Note: the PDK is modified. The flow below ran on IHP SG13G2 with a modified .lib file, in which the cells' delays, pin capacitances and power were randomly rescaled. The results are therefore not those of the original IHP SG13G2. The other PDK files (.lef, .gds, wire RC) are unchanged.

<file path="config.mk">
export PLATFORM = ihp-sg13g2
export DESIGN_NAME = rr_arbiter
export DESIGN_NICKNAME = d
export VERILOG_FILES = /design/src/rtl/rr_arbiter.sv
export SDC_FILE = /design/constraint.sdc
export NUM_CORES = 1
export LEC_CHECK = 0
export ABC_AREA = 0
export BUFFER_PORTS_ARGS = -buffer_cell sg13g2_buf_2
export CORE_MARGIN = 30
export CORE_UTILIZATION = 40
export DETAILED_ROUTE_END_ITERATION = 8
export GPL_TIMING_DRIVEN = 0
export LIB_FILES = /design/modified/sg13g2_stdcell_typ_1p20V_25C.lib
export PLACE_DENSITY = 0.63
export SYNTH_ARGS = -nofsm -noshare
export SYNTH_HDL_FRONTEND = slang
export SYNTH_SLANG_ARGS = --single-unit
</file>
<file path="constraint.sdc">
create_clock -name clk_i -period 1.1 [get_ports clk_i]
set_clock_uncertainty 0.05 [all_clocks]
set_input_delay 0.275 -clock clk_i [delete_from_list [all_inputs] [get_ports clk_i]]
set_output_delay 0.275 -clock clk_i [all_outputs]
set_load 0.005 [all_outputs]
</file>
<file path="src/rtl/rr_arbiter.sv">
// Round-robin arbiter: one-hot grant held until done_i, rotating priority after each release.
// Define RR_ARBITER_TIMEOUT_EN to compile in a grant watchdog that forces release after TIMEOUT cycles.
module rr_arbiter #(
    parameter int WIDTH   = 16,
    parameter int TIMEOUT = 64
) (
    input  logic                     clk_i,
    input  logic                     srst_i,
    input  logic [WIDTH-1:0]         req_i,
    input  logic                     done_i,
    output logic [WIDTH-1:0]         gnt_o,
    output logic                     gnt_val_o,
    output logic [$clog2(WIDTH)-1:0] gnt_idx_o,
    output logic                     timeout_o
);

    localparam int IW = $clog2(WIDTH);

    typedef enum logic {
        IDLE,
        BUSY
    } state_e;

    state_e           state_q, state_d;
    logic [WIDTH-1:0] gnt_q, gnt_d;
    logic [IW-1:0]    gntIdx_q, gntIdx_d;
    logic [IW-1:0]    lastIdx_q, lastIdx_d;

    logic [IW-1:0]    selIdx;
    logic [IW-1:0]    lowAll;
    logic [IW-1:0]    lowAbove;
    logic             foundAll;
    logic             foundAbove;
    logic             newGrant;
    logic             relGrant;
    logic             forceRel;

    // Lowest requester strictly above the last winner, otherwise wrap to the lowest requester.
    always_comb begin
        lowAll     = '0;
        lowAbove   = '0;
        foundAll   = 1'b0;
        foundAbove = 1'b0;
        for (int k = 0; k < WIDTH; k++) begin
            if (req_i[k] && !foundAll) begin
                lowAll   = IW'(k);
                foundAll = 1'b1;
            end
            if (req_i[k] && !foundAbove && (k > int'(lastIdx_q))) begin
                lowAbove   = IW'(k);
                foundAbove = 1'b1;
            end
        end
        selIdx = foundAbove ? lowAbove : lowAll;
    end

    assign relGrant = (state_q == BUSY) && (done_i || forceRel);

    always_comb begin
        state_d   = state_q;
        gnt_d     = gnt_q;
        gntIdx_d  = gntIdx_q;
        lastIdx_d = lastIdx_q;
        newGrant  = 1'b0;
        case (state_q)
            IDLE: begin
                if (|req_i) begin
                    newGrant = 1'b1;
                end
            end
            BUSY: begin
                if (relGrant) begin
                    if (|req_i) begin
                        newGrant = 1'b1;
                    end else begin
                        state_d  = IDLE;
                        gnt_d    = '0;
                        gntIdx_d = '0;
                    end
                end
            end
            default: begin
                state_d  = IDLE;
                gnt_d    = '0;
                gntIdx_d = '0;
            end
        endcase
        // A release with pending requests hands over in the same edge, so there is no idle gap.
        if (newGrant) begin
            state_d   = BUSY;
            gnt_d     = {{(WIDTH-1){1'b0}}, 1'b1} << selIdx;
            gntIdx_d  = selIdx;
            lastIdx_d = selIdx;
        end
    end

    always_ff @(posedge clk_i) begin
        if (srst_i) begin
            state_q   <= IDLE;
            gnt_q     <= '0;
            gntIdx_q  <= '0;
            lastIdx_q <= IW'(WIDTH - 1);
        end else begin
            state_q   <= state_d;
            gnt_q     <= gnt_d;
            gntIdx_q  <= gntIdx_d;
            lastIdx_q <= lastIdx_d;
        end
    end

`ifdef RR_ARBITER_TIMEOUT_EN
    localparam int CW = (TIMEOUT > 2) ? $clog2(TIMEOUT) : 1;

    logic [CW-1:0] holdCnt_q, holdCnt_d;
    logic          timeout_q, timeout_d;

    // A done_i landing on the last allowed cycle counts as a normal release, hence the !done_i.
    assign forceRel = (state_q == BUSY) && (holdCnt_q == CW'(TIMEOUT - 1)) && !done_i;

    always_comb begin
        holdCnt_d = holdCnt_q;
        timeout_d = forceRel;
        if (newGrant) begin
            holdCnt_d = '0;
        end else if ((state_q == BUSY) && !relGrant) begin
            holdCnt_d = holdCnt_q + 1'b1;
        end
    end

    always_ff @(posedge clk_i) begin
        if (srst_i) begin
            holdCnt_q <= '0;
            timeout_q <= 1'b0;
        end else begin
            holdCnt_q <= holdCnt_d;
            timeout_q <= timeout_d;
        end
    end

    assign timeout_o = timeout_q;
`else
    assign forceRel  = 1'b0;
    assign timeout_o = 1'b0;
`endif

    assign gnt_o     = gnt_q;
    assign gnt_idx_o = gntIdx_q;
    assign gnt_val_o = |gnt_q;

`ifndef SYNTHESIS
    // Grant must stay one-hot and its index must always encode the set bit.
    gntOneHot: assert property (@(posedge clk_i) disable iff (srst_i) $onehot0(gnt_o));
    gntIdxMatch: assert property (@(posedge clk_i) disable iff (srst_i)
        gnt_val_o |-> (gnt_o == ({{(WIDTH-1){1'b0}}, 1'b1} << gnt_idx_o)));
    idleIdxZero: assert property (@(posedge clk_i) disable iff (srst_i)
        !gnt_val_o |-> (gnt_idx_o == '0));
`endif

endmodule

</file>
<file path="ihp-sg13g2_excerpts/config.mk">
# From ihp-sg13g2/config.mk (excerpt)
# A value set with ?= is a default, which the design's own settings replace.
export DONT_USE_CELLS += \
sg13g2_lgcp_1 \
sg13g2_sighold \
sg13g2_slgcp_1 \
sg13g2_dfrbp_2
export IO_PLACER_V ?= Metal2
export IO_PLACER_H ?= Metal3
export MIN_ROUTING_LAYER    ?= Metal2
export MAX_ROUTING_LAYER    ?= Metal5
</file>
<file path="ihp-sg13g2_excerpts/tech.lef">
# From ihp-sg13g2/lef/sg13g2_tech.lef (excerpt)
LAYER Metal2
  TYPE ROUTING ;
  DIRECTION VERTICAL ;
  PITCH 0.48 ;
  WIDTH 0.20 ;
END Metal2
LAYER Metal3
  TYPE ROUTING ;
  DIRECTION HORIZONTAL ;
  PITCH 0.42 ;
  WIDTH 0.20 ;
END Metal3
LAYER Metal4
  TYPE ROUTING ;
  DIRECTION VERTICAL ;
  PITCH 0.48 ;
  WIDTH 0.20 ;
END Metal4
LAYER Metal5
  TYPE ROUTING ;
  DIRECTION HORIZONTAL ;
  PITCH 0.42 ;
  WIDTH 0.20 ;
END Metal5
# From ihp-sg13g2/lef/sg13g2_stdcell.lef (excerpt)
SITE CoreSite
  CLASS CORE ;
  SIZE 0.48 BY 3.78 ;
END CoreSite
</file>
<file path="ihp-sg13g2_excerpts/setRC.tcl">
# From ihp-sg13g2/setRC.tcl (excerpt)
# kohm/um and pF/um, for estimates until the routed wires are extracted.
set_layer_rc -layer Metal2 -resistance 2.53519E-03 -capacitance 1.69121E-04
set_layer_rc -layer Metal3 -resistance 1.54329E-03 -capacitance 1.82832E-04
set_layer_rc -layer Metal4 -resistance 6.31424E-04 -capacitance 1.66454E-04
set_layer_rc -layer Metal5 -resistance 6.84051E-04 -capacitance 8.57431E-05
set_wire_rc -signal -resistance 2.07259E-03 -capacitance 1.73072E-04
set_wire_rc -clock -resistance 2.48603E-03 -capacitance 1.44812E-04
</file>
<file path="ihp-sg13g2_excerpts/modified/cells.lib">
/* modified .lib (not the original values) */
/* Excerpt of the modified library that the flow read. Cells: for some kinds of gate, the type with
   the most instances after synthesis (run 1). Some cells of the worst setup path after synthesis
   (run 1) are included. Delay tables are given for some arcs of that path, cut to the rows and
   columns near its slews and loads. Of an arc's conditions, only those that set its delay on the
   path are kept. Further tables are examples, with their first few index points only. Other cells,
   attributes and tables are omitted. */
/* /design/modified/sg13g2_stdcell_typ_1p20V_25C.lib (modified) */
library (sg13g2_stdcell_typ_1p20V_25C) {
  delay_model : table_lookup;
  capacitive_load_unit (1,pf);
  leakage_power_unit : "1pW";
  time_unit : "1ns";
  voltage_unit : "1V";
  input_threshold_pct_fall : 50;
  input_threshold_pct_rise : 50;
  nom_voltage : 1.2;
  output_threshold_pct_fall : 50;
  output_threshold_pct_rise : 50;
  slew_lower_threshold_pct_fall : 20;
  slew_lower_threshold_pct_rise : 20;
  slew_upper_threshold_pct_fall : 80;
  slew_upper_threshold_pct_rise : 80;
  power_lut_template (POWER_7x7ds1) {
    variable_1 : input_transition_time;
    variable_2 : total_output_net_capacitance;
  }
  lu_table_template (TIMING_DELAY_7x7ds1) {
    variable_1 : input_net_transition;
    variable_2 : total_output_net_capacitance;
  }
  power_lut_template (passive_POWER_7x1ds1) {
    variable_1 : input_transition_time;
  }
  cell (sg13g2_a21oi_1) {
    area : 9.072;
    cell_leakage_power : 214.072;
    pin (Y) {
      direction : "output";
      function : "!((A1*A2)+B1)";
      timing () {
        related_pin : "A1";
        timing_sense : negative_unate;
        timing_type : combinational;
        cell_rise (TIMING_DELAY_7x7ds1) {
          index_1 ("0.0186, 0.0966, 0.174");
          index_2 ("0.001, 0.0234");
          values ( \
            "0.0272079, 0.103648", \
            "0.0421357, 0.122474", \
            "0.0503072, 0.138302" \
          );
        }
      }
    }
    pin (A1) {
      direction : "input";
      capacitance : 0.00316462;
    }
    pin (A2) {
      direction : "input";
      capacitance : 0.00320196;
    }
    pin (B1) {
      direction : "input";
      capacitance : 0.0030222;
    }
  }
  cell (sg13g2_and2_1) {
    area : 9.072;
    cell_leakage_power : 206.415;
    pin (X) {
      direction : "output";
      function : "(A*B)";
      timing () {
        related_pin : "A";
        timing_sense : positive_unate;
        timing_type : combinational;
        cell_rise (TIMING_DELAY_7x7ds1) {
          index_1 ("0.0186, 0.0966, 0.174");
          index_2 ("0.001, 0.0234");
          values ( \
            "0.0623196, 0.126977", \
            "0.092578, 0.15815", \
            "0.112434, 0.178783" \
          );
        }
      }
    }
    pin (A) {
      direction : "input";
      capacitance : 0.00287309;
    }
    pin (B) {
      direction : "input";
      capacitance : 0.00286582;
    }
  }
  cell (sg13g2_buf_2) {
    area : 9.072;
    cell_leakage_power : 228.747;
    pin (X) {
      direction : "output";
      function : "A";
    }
    pin (A) {
      direction : "input";
      capacitance : 0.00361458;
    }
  }
  cell (sg13g2_buf_8) {
    area : 23.5872;
    pin (X) {
      direction : "output";
      function : "A";
      timing () {
        related_pin : "A";
        timing_sense : positive_unate;
        timing_type : combinational;
        cell_rise (TIMING_DELAY_7x7ds1) {
          index_1 ("0.0186, 0.0966");
          index_2 ("0.001, 0.1872");
          values ( \
            "0.0514008, 0.118414", \
            "0.0861842, 0.154279" \
          );
        }
      }
    }
    pin (A) {
      direction : "input";
      capacitance : 0.0118208;
    }
  }
  cell (sg13g2_dfrbpq_1) {
    area : 48.9888;
    cell_leakage_power : 806.615;
    pin (Q) {
      direction : "output";
      function : "IQ";
      timing () {
        related_pin : "CLK";
        timing_sense : non_unate;
        timing_type : rising_edge;
        cell_rise (TIMING_DELAY_7x7ds1) {
          index_1 ("0.0186, 0.0966, 0.174");
          index_2 ("0.001, 0.0234, 0.039");
          values ( \
            "0.12036, 0.170598, 0.203951", \
            "0.14929, 0.199971, 0.233413", \
            "0.169055, 0.219643, 0.253077" \
          );
        }
      }
    }
    pin (CLK) {
      direction : "input";
      capacitance : 0.00329592;
      internal_power () {
        rise_power (passive_POWER_7x1ds1) {
          index_1 ("0.0186, 0.0966");
          values ( \
            "0.0114887, 0.0110869" \
          );
        }
      }
    }
    pin (D) {
      direction : "input";
      capacitance : 0.00168935;
    }
    pin (RESET_B) {
      direction : "input";
      capacitance : 0.00605313;
    }
    ff (IQ,IQN) {
      clear : "RESET_B'";
      clocked_on : "CLK";
      next_state : "D";
    }
  }
  cell (sg13g2_inv_1) {
    area : 5.4432;
    cell_leakage_power : 81.2741;
    pin (Y) {
      direction : "output";
      function : "!(A)";
      timing () {
        related_pin : "A";
        timing_sense : negative_unate;
        timing_type : combinational;
        cell_rise (TIMING_DELAY_7x7ds1) {
          index_1 ("0.0186, 0.0966, 0.174");
          index_2 ("0.001, 0.0234");
          values ( \
            "0.0135727, 0.056032", \
            "0.02629, 0.0840701", \
            "0.0326431, 0.10628" \
          );
        }
      }
    }
    pin (A) {
      direction : "input";
      capacitance : 0.00289612;
    }
  }
  cell (sg13g2_mux2_1) {
    area : 18.144;
    cell_leakage_power : 652.798;
    pin (X) {
      direction : "output";
      function : "(!S*A0)+(S*A1)";
      timing () {
        related_pin : "A0";
        timing_sense : positive_unate;
        timing_type : combinational;
        cell_rise (TIMING_DELAY_7x7ds1) {
          index_1 ("0.0186, 0.0966");
          index_2 ("0.001, 0.0234, 0.039");
          values ( \
            "0.0404365, 0.076582, 0.0993018", \
            "0.0586134, 0.0949291, 0.117698" \
          );
        }
      }
    }
    pin (A0) {
      direction : "input";
      capacitance : 0.00250249;
    }
    pin (A1) {
      direction : "input";
      capacitance : 0.00259615;
    }
    pin (S) {
      direction : "input";
      capacitance : 0.00454528;
    }
  }
  cell (sg13g2_nand2_1) {
    area : 7.2576;
    cell_leakage_power : 169.803;
    pin (Y) {
      direction : "output";
      function : "!(A*B)";
      timing () {
        related_pin : "B";
        timing_sense : negative_unate;
        timing_type : combinational;
        cell_fall (TIMING_DELAY_7x7ds1) {
          index_1 ("0.0186, 0.0966, 0.174");
          index_2 ("0.001, 0.0234");
          values ( \
            "0.0199847, 0.0730598", \
            "0.0340258, 0.0940842", \
            "0.0421636, 0.111925" \
          );
        }
      }
      internal_power () {
        related_pin : "B";
        rise_power (POWER_7x7ds1) {
          index_1 ("0.0186, 0.0966");
          index_2 ("0.001, 0.0234");
          values ( \
            "0.00195651, 0.00210449", \
            "0.0018035, 0.00196796" \
          );
        }
      }
    }
    pin (A) {
      direction : "input";
      capacitance : 0.00303023;
    }
    pin (B) {
      direction : "input";
      capacitance : 0.00312703;
    }
  }
  cell (sg13g2_nor2_1) {
    area : 7.2576;
    cell_leakage_power : 191.553;
    pin (Y) {
      direction : "output";
      function : "!(A+B)";
    }
    pin (A) {
      direction : "input";
      capacitance : 0.00316231;
    }
    pin (B) {
      direction : "input";
      capacitance : 0.00303582;
    }
  }
  cell (sg13g2_nor2b_2) {
    area : 12.7008;
    pin (Y) {
      direction : "output";
      function : "!(A+!B_N)";
      timing () {
        related_pin : "B_N";
        timing_sense : positive_unate;
        timing_type : combinational;
        cell_rise (TIMING_DELAY_7x7ds1) {
          index_1 ("0.0966, 0.174");
          index_2 ("0.001, 0.0468");
          values ( \
            "0.0699504, 0.151276", \
            "0.085098, 0.1669" \
          );
        }
      }
    }
    pin (A) {
      direction : "input";
      capacitance : 0.00589852;
    }
    pin (B_N) {
      direction : "input";
      capacitance : 0.00278769;
    }
  }
  cell (sg13g2_nor4_2) {
    area : 21.7728;
    pin (Y) {
      direction : "output";
      function : "!(A+B+C+D)";
      timing () {
        related_pin : "A";
        timing_sense : negative_unate;
        timing_type : combinational;
        cell_rise (TIMING_DELAY_7x7ds1) {
          index_1 ("0.0186, 0.0966, 0.174");
          index_2 ("0.001, 0.0468, 0.078");
          values ( \
            "0.0667224, 0.231668, 0.342296", \
            "0.081996, 0.247272, 0.358297", \
            "0.0919884, 0.258992, 0.370144" \
          );
        }
      }
    }
    pin (A) {
      direction : "input";
      capacitance : 0.00598924;
    }
    pin (B) {
      direction : "input";
      capacitance : 0.00594585;
    }
    pin (C) {
      direction : "input";
      capacitance : 0.00589894;
    }
    pin (D) {
      direction : "input";
      capacitance : 0.00575533;
    }
  }
  cell (sg13g2_o21ai_1) {
    area : 9.072;
    cell_leakage_power : 168.431;
    pin (Y) {
      direction : "output";
      function : "!((A1+A2)*B1)";
      timing () {
        related_pin : "B1";
        timing_sense : negative_unate;
        timing_type : combinational;
        when : "(!A1 * A2)";
        cell_rise (TIMING_DELAY_7x7ds1) {
          index_1 ("0.0186, 0.0966, 0.174");
          index_2 ("0.001, 0.0234");
          values ( \
            "0.0167752, 0.0664723", \
            "0.0319949, 0.0942438", \
            "0.0400079, 0.117408" \
          );
        }
      }
      internal_power () {
        related_pin : "B1";
        rise_power (POWER_7x7ds1) {
          index_1 ("0.0186, 0.0966, 0.174");
          index_2 ("0.001, 0.0234, 0.039");
          values ( \
            "0.00165709, 0.00215961, 0.00215215", \
            "0.00150703, 0.00192866, 0.00196679", \
            "0.00165211, 0.00178712, 0.00192054" \
          );
        }
      }
    }
    pin (A1) {
      direction : "input";
      capacitance : 0.003911;
    }
    pin (A2) {
      direction : "input";
      capacitance : 0.0038751;
    }
    pin (B1) {
      direction : "input";
      capacitance : 0.00372317;
    }
  }
  cell (sg13g2_or2_1) {
    area : 9.072;
    cell_leakage_power : 305.621;
    pin (X) {
      direction : "output";
      function : "(A+B)";
      timing () {
        related_pin : "A";
        timing_sense : positive_unate;
        timing_type : combinational;
        cell_rise (TIMING_DELAY_7x7ds1) {
          index_1 ("0.0186, 0.0966, 0.174");
          index_2 ("0.001, 0.0234, 0.039");
          values ( \
            "0.0326927, 0.0709578, 0.0961489", \
            "0.0542476, 0.0928162, 0.118038", \
            "0.0681483, 0.107221, 0.132419" \
          );
        }
      }
    }
    pin (A) {
      direction : "input";
      capacitance : 0.00232062;
    }
    pin (B) {
      direction : "input";
      capacitance : 0.00215929;
    }
  }
  cell (sg13g2_tiehi) {
    area : 7.2576;
    cell_leakage_power : 94.6477;
    pin (L_HI) {
      direction : "output";
      function : "1";
    }
  }
}
</file>
The following results are with the modified .lib, not the original.
# [Yosys cells after proc, flatten, opt, wreduce, memory -nomap -nowiden]
# Index checks and enable logic that the tools add are counted.
[totals] reg_bits=25 latchBits=0 ram_bits=0 mem_bits_ro=0 output_inout_bits=22 memories=0
[classes] addsub=0 n_mul=0 div_mod_pow=0 order_cmp=15 n_eq_ne=1 shifts=1 n_mux=75 bitwise=1 reduce_logical=79
[op_table] op="4-bit 2-to-1 mux" count=31
[op_table] op="16-bit 2-to-1 mux" count=4
[op_table] op="1-bit logical AND" count=45
[op_table] op="1-bit 2-to-1 mux" count=37
[op_table] op="4-bit > comparator, first input constant" count=8
[op_table] op="16-bit OR reduction" count=2
[op_table] op="1-bit logical NOT" count=29
[op_table] op="3-bit by 4-bit > comparator with 1-bit output, first input constant" count=4
[op_table] op="1-bit by 4-bit << shifter with 16-bit output, first input constant" count=1
[op_table] op="2-bit by 4-bit > comparator with 1-bit output, first input constant" count=2
[op_table] op="1-bit by 4-bit > comparator with 1-bit output, first input constant" count=1
[op_table] op="2-bit 2-to-1 mux" count=2
[op_table] op="2-bit nonzero test" count=2
[op_table] op="3-bit AND reduction" count=1
[op_table] op="2-bit inequality test, second input constant" count=1
[op_table] op="1-bit case mux with 2 select lines" count=1
[op_table] op="1-bit NOT" count=1

# [Depth between registers and ports, before layout]
# Gate-level depths: netlist (run 1).
[logic_depth] depth_word=62 depth_mapped=9 ltp_nobuf=8

# [Worst setup path after synthesis (run 1)]
# Ideal clock, no wire load.
[synth_timing] kind="input-to-reg" startpoint="input req_i[1]" endpoint="register gnt_q[7], in the netlist gnt_o[7]" arrival_ns=0.984 path_slack_ns=-0.028 stages=8 path_buffers=1 path_cell_list="nor4_2 -> and2_1 -> nand4_1 -> o21ai_1 -> nor2b_2 -> buf_8 -> nand2_1 -> o21ai_1"
[synth_between] elab_chain_len=61 word_cells_on_any_way=142 cone_classes="1 x eq/ne; 1 x shift; 64 x mux; 76 x reduce/logical"
[synth_rtl] item="from (decl)" line="9" rtl="input logic [WIDTH-1:0] req_i,"
[synth_rtl] item="1-bit logical AND" line="49" rtl="if (req_i[k] && !foundAbove && (k > int'(lastIdx_q))) begin"
[synth_rtl] item="1-bit 2-to-1 mux" line="49"
[synth_rtl] item="1-bit logical NOT" line="49"
[synth_rtl] item="1-bit logical AND (2 in series)" line="49"
[synth_rtl] item="1-bit 2-to-1 mux" line="49"
[synth_rtl] item="1-bit logical NOT" line="49"
[synth_rtl] item="1-bit logical AND (2 in series)" line="49"
[synth_rtl] item="1-bit 2-to-1 mux" line="49"
[synth_rtl] item="(+41 left out)"
[synth_rtl] item="1-bit logical AND (2 in series)" line="49"
[synth_rtl] item="1-bit 2-to-1 mux" line="49"
[synth_rtl] item="1-bit logical NOT" line="49"
[synth_rtl] item="1-bit logical AND (2 in series)" line="49"
[synth_rtl] item="4-bit 2-to-1 mux or 1-bit 2-to-1 mux (tied branches)" line="49"
[synth_rtl] item="4-bit 2-to-1 mux" line="54" rtl="selIdx = foundAbove ? lowAbove : lowAll;"
[synth_rtl] item="1-bit by 4-bit << shifter with 16-bit output" line="91" rtl="gnt_d = {{(WIDTH-1){1'b0}}, 1'b1} << selIdx;"
[synth_rtl] item="16-bit 2-to-1 mux" line="89" rtl="if (newGrant) begin"
[synth_rtl] item="to (signal assigned)" line="105" rtl="gnt_q <= gnt_d;"
[synth_rtl] item="to (decl)" line="25" rtl="logic [WIDTH-1:0] gnt_q, gnt_d;"
# Parallel ways exist; a longest one is shown, timed or not.
# A chain may end at the register's enable or synchronous reset.

# [Worst setup path in the final report (run 1)]
[layout_timing] startpoint="register lastIdx_q[1]" endpoint="register gntIdx_q[1], in the netlist gnt_idx_o[1]"
[layout_between] elab_chain_len=61 word_cells_on_any_way=89 cone_classes="15 x order compare; 31 x mux; 43 x reduce/logical"
[layout_rtl] item="from (decl)" line="27" rtl="logic [IW-1:0] lastIdx_q, lastIdx_d;"
[layout_rtl] item="from (signal assigned)" line="102" rtl="lastIdx_q <= IW'(WIDTH - 1);"
[layout_rtl] item="from (signal assigned)" line="107" rtl="lastIdx_q <= lastIdx_d;"
[layout_rtl] item="1-bit by 4-bit > comparator with 1-bit output" line="49"
[layout_rtl] item="1-bit logical AND" line="49"
[layout_rtl] item="1-bit 2-to-1 mux" line="49"
[layout_rtl] item="1-bit logical NOT" line="49"
[layout_rtl] item="1-bit logical AND (2 in series)" line="49"
[layout_rtl] item="1-bit 2-to-1 mux" line="49"
[layout_rtl] item="1-bit logical NOT" line="49"
[layout_rtl] item="1-bit logical AND (2 in series)" line="49"
[layout_rtl] item="(+41 left out)"
[layout_rtl] item="1-bit logical NOT" line="49"
[layout_rtl] item="1-bit logical AND (2 in series)" line="49"
[layout_rtl] item="1-bit 2-to-1 mux" line="49"
[layout_rtl] item="1-bit logical NOT" line="49"
[layout_rtl] item="1-bit logical AND (2 in series)" line="49"
[layout_rtl] item="4-bit 2-to-1 mux or 1-bit 2-to-1 mux (tied branches)" line="49"
[layout_rtl] item="4-bit 2-to-1 mux *" line="54"
[layout_rtl] item="4-bit 2-to-1 mux *" line="89"
[layout_rtl] item="to (signal assigned)" line="106" rtl="gntIdx_q <= gntIdx_d;"
[layout_rtl] item="to (decl)" line="26" rtl="logic [IW-1:0] gntIdx_q, gntIdx_d;"
# Every way passes the cells marked *; elsewhere a longest branch is shown, timed or not.

# [Cells and area after synthesis (run 1), for the excerpt's cell types]
[synth_cells_by_type] lib_cell="nand2_1" count=35 area_um2=254.0
[synth_cells_by_type] lib_cell="o21ai_1" count=34 area_um2=308.4
[synth_cells_by_type] lib_cell="dfrbpq_1" count=25 area_um2=1224.7
[synth_cells_by_type] lib_cell="nor2_1" count=15 area_um2=108.9
[synth_cells_by_type] lib_cell="a21oi_1" count=14 area_um2=127.0
[synth_cells_by_type] lib_cell="and2_1" count=10 area_um2=90.7
[synth_cells_by_type] lib_cell="inv_1" count=9 area_um2=49.0
[synth_cells_by_type] lib_cell="or2_1" count=8 area_um2=72.6
[synth_cells_by_type] lib_cell="buf_2" count=3 area_um2=27.2
[synth_cells_by_type] lib_cell="nor4_2" count=2 area_um2=43.5
[synth_cells_by_type] lib_cell="buf_8" count=1 area_um2=23.6
[synth_cells_by_type] lib_cell="mux2_1" count=1 area_um2=18.1
[synth_cells_by_type] lib_cell="nor2b_2" count=1 area_um2=12.7
[synth_cells_by_type] lib_cell="tiehi" count=1 area_um2=7.3
[synth_cells_by_type] lib_cell="types not in the excerpt (15)" count=71 area_um2=751.1
[synth_cells_by_type] lib_cell="total" count=230 area_um2=3118.9

# [Worst setup path after synthesis (run 1), arc by arc]
# Ideal clock, no wire load.
[synth_launch] kind="input-to-reg" port_arrival_ns=0.2750
[synth_arcs] lib_cell="nor4_2" arc="A->Y" edge_in_out="fall->rise" in_slew_ns=0.0000 fanout=4 load_pF=0.0118 cell_delay_ns=0.1018 t_out_ns=0.3768
[synth_arcs] lib_cell="and2_1" arc="A->X" edge_in_out="rise->rise" in_slew_ns=0.0952 fanout=3 load_pF=0.0094 cell_delay_ns=0.1168 t_out_ns=0.4936
[synth_arcs] lib_cell="nand4_1" arc="A->Y" edge_in_out="rise->fall" in_slew_ns=0.0500 fanout=4 load_pF=0.0126 cell_delay_ns=0.0921 t_out_ns=0.5856
[synth_arcs] lib_cell="o21ai_1" arc="A2->Y" edge_in_out="fall->rise" in_slew_ns=0.0999 fanout=5 load_pF=0.0158 cell_delay_ns=0.1266 t_out_ns=0.7123
[synth_arcs] lib_cell="nor2b_2" arc="B_N->Y" edge_in_out="rise->rise" in_slew_ns=0.1243 fanout=7 load_pF=0.0315 cell_delay_ns=0.1297 t_out_ns=0.8420
[synth_arcs] lib_cell="buf_8" arc="A->X" edge_in_out="rise->rise" in_slew_ns=0.0910 fanout=10 load_pF=0.0325 cell_delay_ns=0.0952 t_out_ns=0.9372
[synth_arcs] lib_cell="nand2_1" arc="B->Y" edge_in_out="rise->fall" in_slew_ns=0.0301 fanout=1 load_pF=0.0036 cell_delay_ns=0.0284 t_out_ns=0.9656
[synth_arcs] lib_cell="o21ai_1" arc="B1->Y" edge_in_out="fall->rise" in_slew_ns=0.0214 fanout=1 load_pF=0.0017 cell_delay_ns=0.0188 t_out_ns=0.9844
[synth_capture] arrival_ns=0.9844 required_time_ns=0.9563 path_slack_ns=-0.0281

The following results are with the modified .lib, not the original.
==> impl_metrics.tcl, run 1 <==
set metrics [dict create \
    fp.dieArea_sq_um 22000 \
    critPathCapture "gnt_idx_o[1]" \
    end_kind "register" \
    overflow 0 \
    rsz0062_at_grt "true" \
    clk_pin_slew_ps 50 \
    antenna_left 0 \
    place_inst 301 \
    ctsHoldBuffers 0 \
    design_area_sq_um 4390 \
    grt_max_degree 9 \
    netlist_area_sq_um 3120 \
    grt_pass1_vias 2018 \
    tns_ps -792 \
    start_util_pct 40.8 \
    antenna_found_initial 0 \
    vias_per_cell 6.00 \
    netlist.area_leader.share_pct 39.3 \
    num_antenna_cells 0 \
    grt_pass1_wl_um 12900 \
    die_w_um 148 \
    vias 2005 \
    powerDensity_nw_per_um2 996 \
    die_y_um 148 \
    crit_fanout 4 \
    slew_headroom_pct 92.8 \
    power.leakage_uw 0.374 \
    ff2ff_path_depth 10 \
    r2r_start "lastIdx_q[1]" \
    rrSetupSlack_ps -60 \
    synth-seq-area-share_pct 39.3 \
    dpl.hpwl_um 6250 \
    synth_warnings 1 \
    syn_area_per_cell_sq_um 13.6 \
    place_area_sq_um 3710 \
    port-buffer-count 39 \
    cp-startpoint "lastIdx_q[1]" \
    htreeDepth 2 \
    io_pins 41 \
    synth_area_leaders "dfrbpq_1 39%, o21ai_1 9.9%, nand2_1 8.1%" \
    ys_seq_elements 25 \
    drt_first_pass_iters 4 \
    drv_fanout 0 \
    drtIter0Drc 164 \
    finalWirelength_um 8440 \
    critPathRequiredTime_ps 1160 \
    cts-root-buf "buf_4" \
    ir_drop_uv 16300 \
    drc 0 \
    finalHoldViolations 0 \
    power.total_uw 4370 \
    clock-sinks 25 \
    cts_buffers 5 \
    clock_latency_ps 190 \
    area_growth_pct 40.7 \
    reg2reg_to "gnt_idx_o[1]" \
    status "finished with violations" \
    ys_types 29 \
    wl_per_cell_um 25.3 \
    finalCritPeriodShare_pct 106 \
    min_path_type "reg2reg" \
    startpoint_type "register" \
    finalNonFillerCells 334 \
    timing.fmax_ghz 0.859 \
    setup_viol 22 \
    violations "negative setup slack" \
    critPathArrivalTime_ps 1220 \
    synth_flop_cell "dfrbpq_1" \
    cts_max_path_buffers 2 \
    drv_slew 0 \
    taps 0 \
    grtUsageTotal_pct 5.14 \
    tightest_slew_ps 180 \
    layout-drive-gt1-share_pct 27.2 \
    post-place-ws_ps -458 \
    postSynthCellCount 230 \
    nets 352 \
    fin_ws_ps -64.4 \
    maxCapViolCount 0 \
    gp_congestion 0.500 \
    critical_path_class "reg2reg" \
    fin_crit_ps 1160 \
    row_count 23 \
    yosys.area.top_type "dfrbpq_1" \
    core_sq_um 7640 \
    cts_tree "built" \
]
[critical path, stage by stage, from the launching register on]
cell	delay, ps
dfrbpq_2	160
buf_2	80
o21ai_1	40
a21o_1	80
a221oi_1	110
nor2b_2	100
nand3_1	110
o21ai_1	140
buf_1	110
nand2b_1	60
a21oi_1	40
[synthesized netlist by cell type (3+ instances only)]
cell type / number
nand4_1: 4
dfrbpq_1: 25
nand2_1: 35
nand3_1: 12
a21o_1: 6
nor2b_1: 4
buf_2: 3
nor4_1: 8
nand3b_1: 3
nand2b_1: 12
o21ai_1: 34
nor2_1: 15
inv_1: 9
and2_1: 10
a21oi_1: 14
buf_1: 3
nor3_1: 5
a221oi_1: 6
or2_1: 8
[where the power goes]
| group | switching [uW] | internal [uW] |
|---|---|---|
| Sequential | 103 | 1580 |
| Combinational | 1140 | 1110 |
| Clock | 244 | 192 |
[cell type report]
| cell class | instances | area [sq um] |
|---|---|---|
| Buffer | 7 | 161 |
| Timing Repair Buffer | 72 | 815 |
| Multi-Input combinational cell | 187 | 1840 |
| Inverter | 9 | 50.8 |
| Clock buffer | 8 | 99.8 |
| Fill cell | 433 | 3250 |
| Sequential cell | 25 | 1230 |
| Tie cell | 26 | 189 |
[metal layers]
metal	vias up	global-route usage [%]	routed length (um)
Metal1	1016	-	-
Metal2	915	13.5	4580
Metal3	72	7.70	3420
Metal4	2	0	430
Metal5	-	0	6
[flip-flops by register name (all words and copies together) (netlist names)]
register	count
state_q	1
gnt_o	16
gnt_idx_o	4
lastIdx_q	4
[kinds of logic after synthesis]
group,share of synthesized area [%]
AOI/OAI and AO/OA,19.9
buffers and inverters,3.90
muxes,0.582
DFF,39.3
and+or+nand+nor,35.9
other,0.465
[cell usage in the layout, fill, tap and decap left out, drive strengths merged]
master / count
nand4: 4
dfrbpq: 25
and2: 10
mux2: 1
nand3b: 3
or2: 8
and4: 1
nand3: 12
a21oi: 14
nand2b: 12
buf: 87
a221oi: 6
a21o: 6
inv: 9
a22oi: 2
nor4: 10
nor2: 15
and3: 2
o21ai: 34
nor3: 5
nor2b: 5
tielo: 1
nand2: 35
or4: 2
tiehi: 25
[worst min-delay path by stage]
stage	start	to	slack, ps	depth (start not counted)
after floorplan	gnt_idx_o[0]	gnt_idx_o[0]	150	2
after global placement	gnt_idx_o[3]	gnt_idx_o[3]	150	2
after detailed placement	gnt_idx_o[3]	gnt_idx_o[3]	150	2
after CTS	gnt_idx_o[3]	gnt_idx_o[3]	160	2
after global routing	gnt_idx_o[1]	gnt_idx_o[1]	180	2
final	gnt_idx_o[0]	gnt_idx_o[0]	160	2
[through the flow]
step           hold slack, ps  util (%)
2_1_floorplan             148         -
3_3_place_gp              152      47.8
3_5_place_dp              152      48.5
4_1_cts                   163      56.6
5_1_grt                   177      57.5
6_report                  162      57.5
[timing repair]
item                                    in CTS  in global routing
resized for setup                           47                 11
endpoints found under the setup margin      24                 22
pin swaps                                   22                 19
setup buffers                               22                  5
No activity file was read; power rests on OpenSTA's default activity.
==> run 2: changes to the inputs <==
==> constraint.sdc (replaced) <==
create_clock -name clk_i -period 1.1 [get_ports clk_i]
set_clock_uncertainty 0.05 [all_clocks]
set_input_delay 0.275 -clock clk_i [delete_from_list [all_inputs] [get_ports clk_i]]
set_output_delay 0.275 -clock clk_i [all_outputs]
set_load 0.01 [all_outputs]
The following results are with the modified .lib, not the original.
==> run 2 against run 1 <==
The flow still finishes with violations (negative setup slack). Cell area is 2.2% lower. Critical endpoint is now gnt_idx_o[2]. Combinational power decreased by 4%. Total power decreased by 2.0%. Critical path type unchanged. Clock-buffer cell count unchanged. Critical path depth is 1 higher. Largest cell class unchanged.
==> impl_metrics.tcl, run 2 (synthesis gave the netlist of run 1 again) <==
set metrics [dict create \
    status "finished with violations" \
    violations "negative setup slack" \
    powerDensity_nw_per_um2 998 \
    antenna_left 0 \
    crit_fanout 8 \
    clock-sinks 25 \
    hold_depth 2 \
    clkPwrFrac_pct 10.0 \
    ff2ff_path_depth 11 \
    largest_reg_flops 16 \
    fin_ws_ps -67.9 \
    vias_per_cell 5.97 \
    critPathArrivalTime_ps 1220 \
    fp.dieArea_sq_um 22000 \
    grtUsageTotal_pct 4.97 \
    hold_end "gnt_idx_o[0]" \
    rsz0062_at_grt "true" \
    maxCapViolCount 0 \
    place_inst 301 \
    drtIter0Drc 130 \
    finalWirelength_um 8100 \
    reg2reg_to "gnt_idx_o[2]" \
    nets 353 \
    cts_max_path_buffers 2 \
    num_antenna_cells 0 \
    p_int_uw 2820 \
    finalNonFillerCells 335 \
    die_w_um 148 \
    grt_pass1_vias 1974 \
    power.leakage_uw 0.372 \
    io_pins 41 \
    timing.fmax_ghz 0.856 \
    startpoint_type "register" \
    area_growth_pct 37.6 \
    taps 0 \
    gp_congestion 0.493 \
    critPathRequiredTime_ps 1150 \
    wl_per_cell_um 24.2 \
    clock_latency_ps 190 \
    ir_drop_uv 11300 \
    clk_pin_slew_ps 50 \
    min_from "gnt_idx_o[0]" \
    dpl.hpwl_um 6150 \
    setup_viol 21 \
    rrSetupSlack_ps -70 \
    ctsHoldBuffers 0 \
    finalHoldViolations 0 \
    vias 2001 \
    port-buffer-count 39 \
    end_kind "register" \
    grt_max_degree 9 \
    start_util_pct 40.8 \
    seqPwrFrac_pct 39.5 \
    critical_path_class "reg2reg" \
    core_sq_um 7640 \
    die_y_um 148 \
    layout_common_cells "43 x buf_2, 34 x nand2_1, 34 x o21ai_1" \
    p_sw_uw 1460 \
    drc 0 \
    grt_pass1_wl_um 12400 \
    finalCritPeriodShare_pct 106 \
    row_count 23 \
    post-place-ws_ps -459 \
    wl_metal4_um 527 \
    wl_metal2_um 4280 \
    slew_headroom_pct 93.2 \
    layout-drive-gt1-share_pct 24.5 \
    htreeDepth 2 \
    swShare_pct 34.1 \
    cts_buffers 5 \
    overflow 0 \
    drt_first_pass_iters 5 \
    tightest_slew_ps 171 \
    cts_tree "built" \
    fin_util_pct 56.2 \
    drv_slew 0 \
    r2r_start "lastIdx_q[2]" \
    combinationalPowerShare_pct 50.5 \
    min_path_type "reg2reg" \
    cts-root-buf "buf_4" \
    antenna_found_initial 0 \
    drv_fanout 0 \
    final_common_cell "buf_2" \
    metal3_length_um 3300 \
    fin_crit_ps 1170 \
]
[run 2: cell types whose count changed in the layout (fill, tap and decap cells not counted), moves of 2 or more]
cell,before,now
buf_4,5,8
buf_1,21,27
buf_2,48,43
nand2_1,32,34
nand2_2,3,1
buf_16,5,3
[run 2: critical path, cell delays in order, from the launching register on]
cell      delay, ps
dfrbpq_2        160
buf_8            80
buf_16           70
buf_16           60
nor4_2           20
a221oi_1         80
nor2b_2         100
nand3_1         100
o21ai_1         160
buf_1           110
nand2b_1         50
a21oi_1          40
[run 2: cell type report]
type                            instances  area, sq um
Multi-Input combinational cell        187         1820
Inverter                                9         49.0
Sequential cell                        25         1230
Buffer                                  7          140
Tie cell                               26          189
Fill cell                             448         3340
Clock buffer                            8         99.8
Timing Repair Buffer                   73          764
[run 2: how the worst max path moves through the flow]
| stage | end | start | cells after the start |
|---|---|---|---|
| floorplan | gnt_o[7] | req_i[1] | 8 |
| global placement | gnt_o[7] | req_i[1] | 9 |
| global route | gnt_idx_o[2] | lastIdx_q[0] | 10 |
| detailed placement | gnt_o[4] | req_i[1] | 10 |
| finish | gnt_idx_o[2] | lastIdx_q[2] | 11 |
| CTS | gnt_idx_o[2] | lastIdx_q[0] | 10 |
[run 2: layer usage]
layer	global-route usage, %	part of all wire [%]
Metal4	0.269	6.5
Metal2	13.2	53
Metal5	0	0.012
Metal3	7.16	41
[run 2: timing repair]
item | in CTS | in global routing
endpoints found under the hold margin | 0 | 0
gates resized for setup | 40 | 7
endpoints found under the setup margin | 24 | 23
setup buffers | 24 | 3
pin swaps | 18 | 9
cloned | 0 | 0
[run 2: metrics by stage]
step	hold slack [ps]	TNS (ps)	cell area, sq um	total power, uW
after floorplan	160	-283	3290	2770
after global placement	151	-5030	3650	3300
after detailed placement	153	-8000	3710	3340
after CTS	164	-116	4250	4190
after global routing	175	-2330	4290	4510
final	161	-862	4290	4290
[run 2: power by group through the flow]
stage          logic (uW)  clock network (uW)  registers (uW)
3_5_place_dp         1640                   0            1700
4_1_cts              2070                 433            1690
2_1_floorplan        1050                   0            1720
5_1_grt              2330                 466            1710
3_3_place_gp         1570                   0            1730
6_report             2170                 427            1690
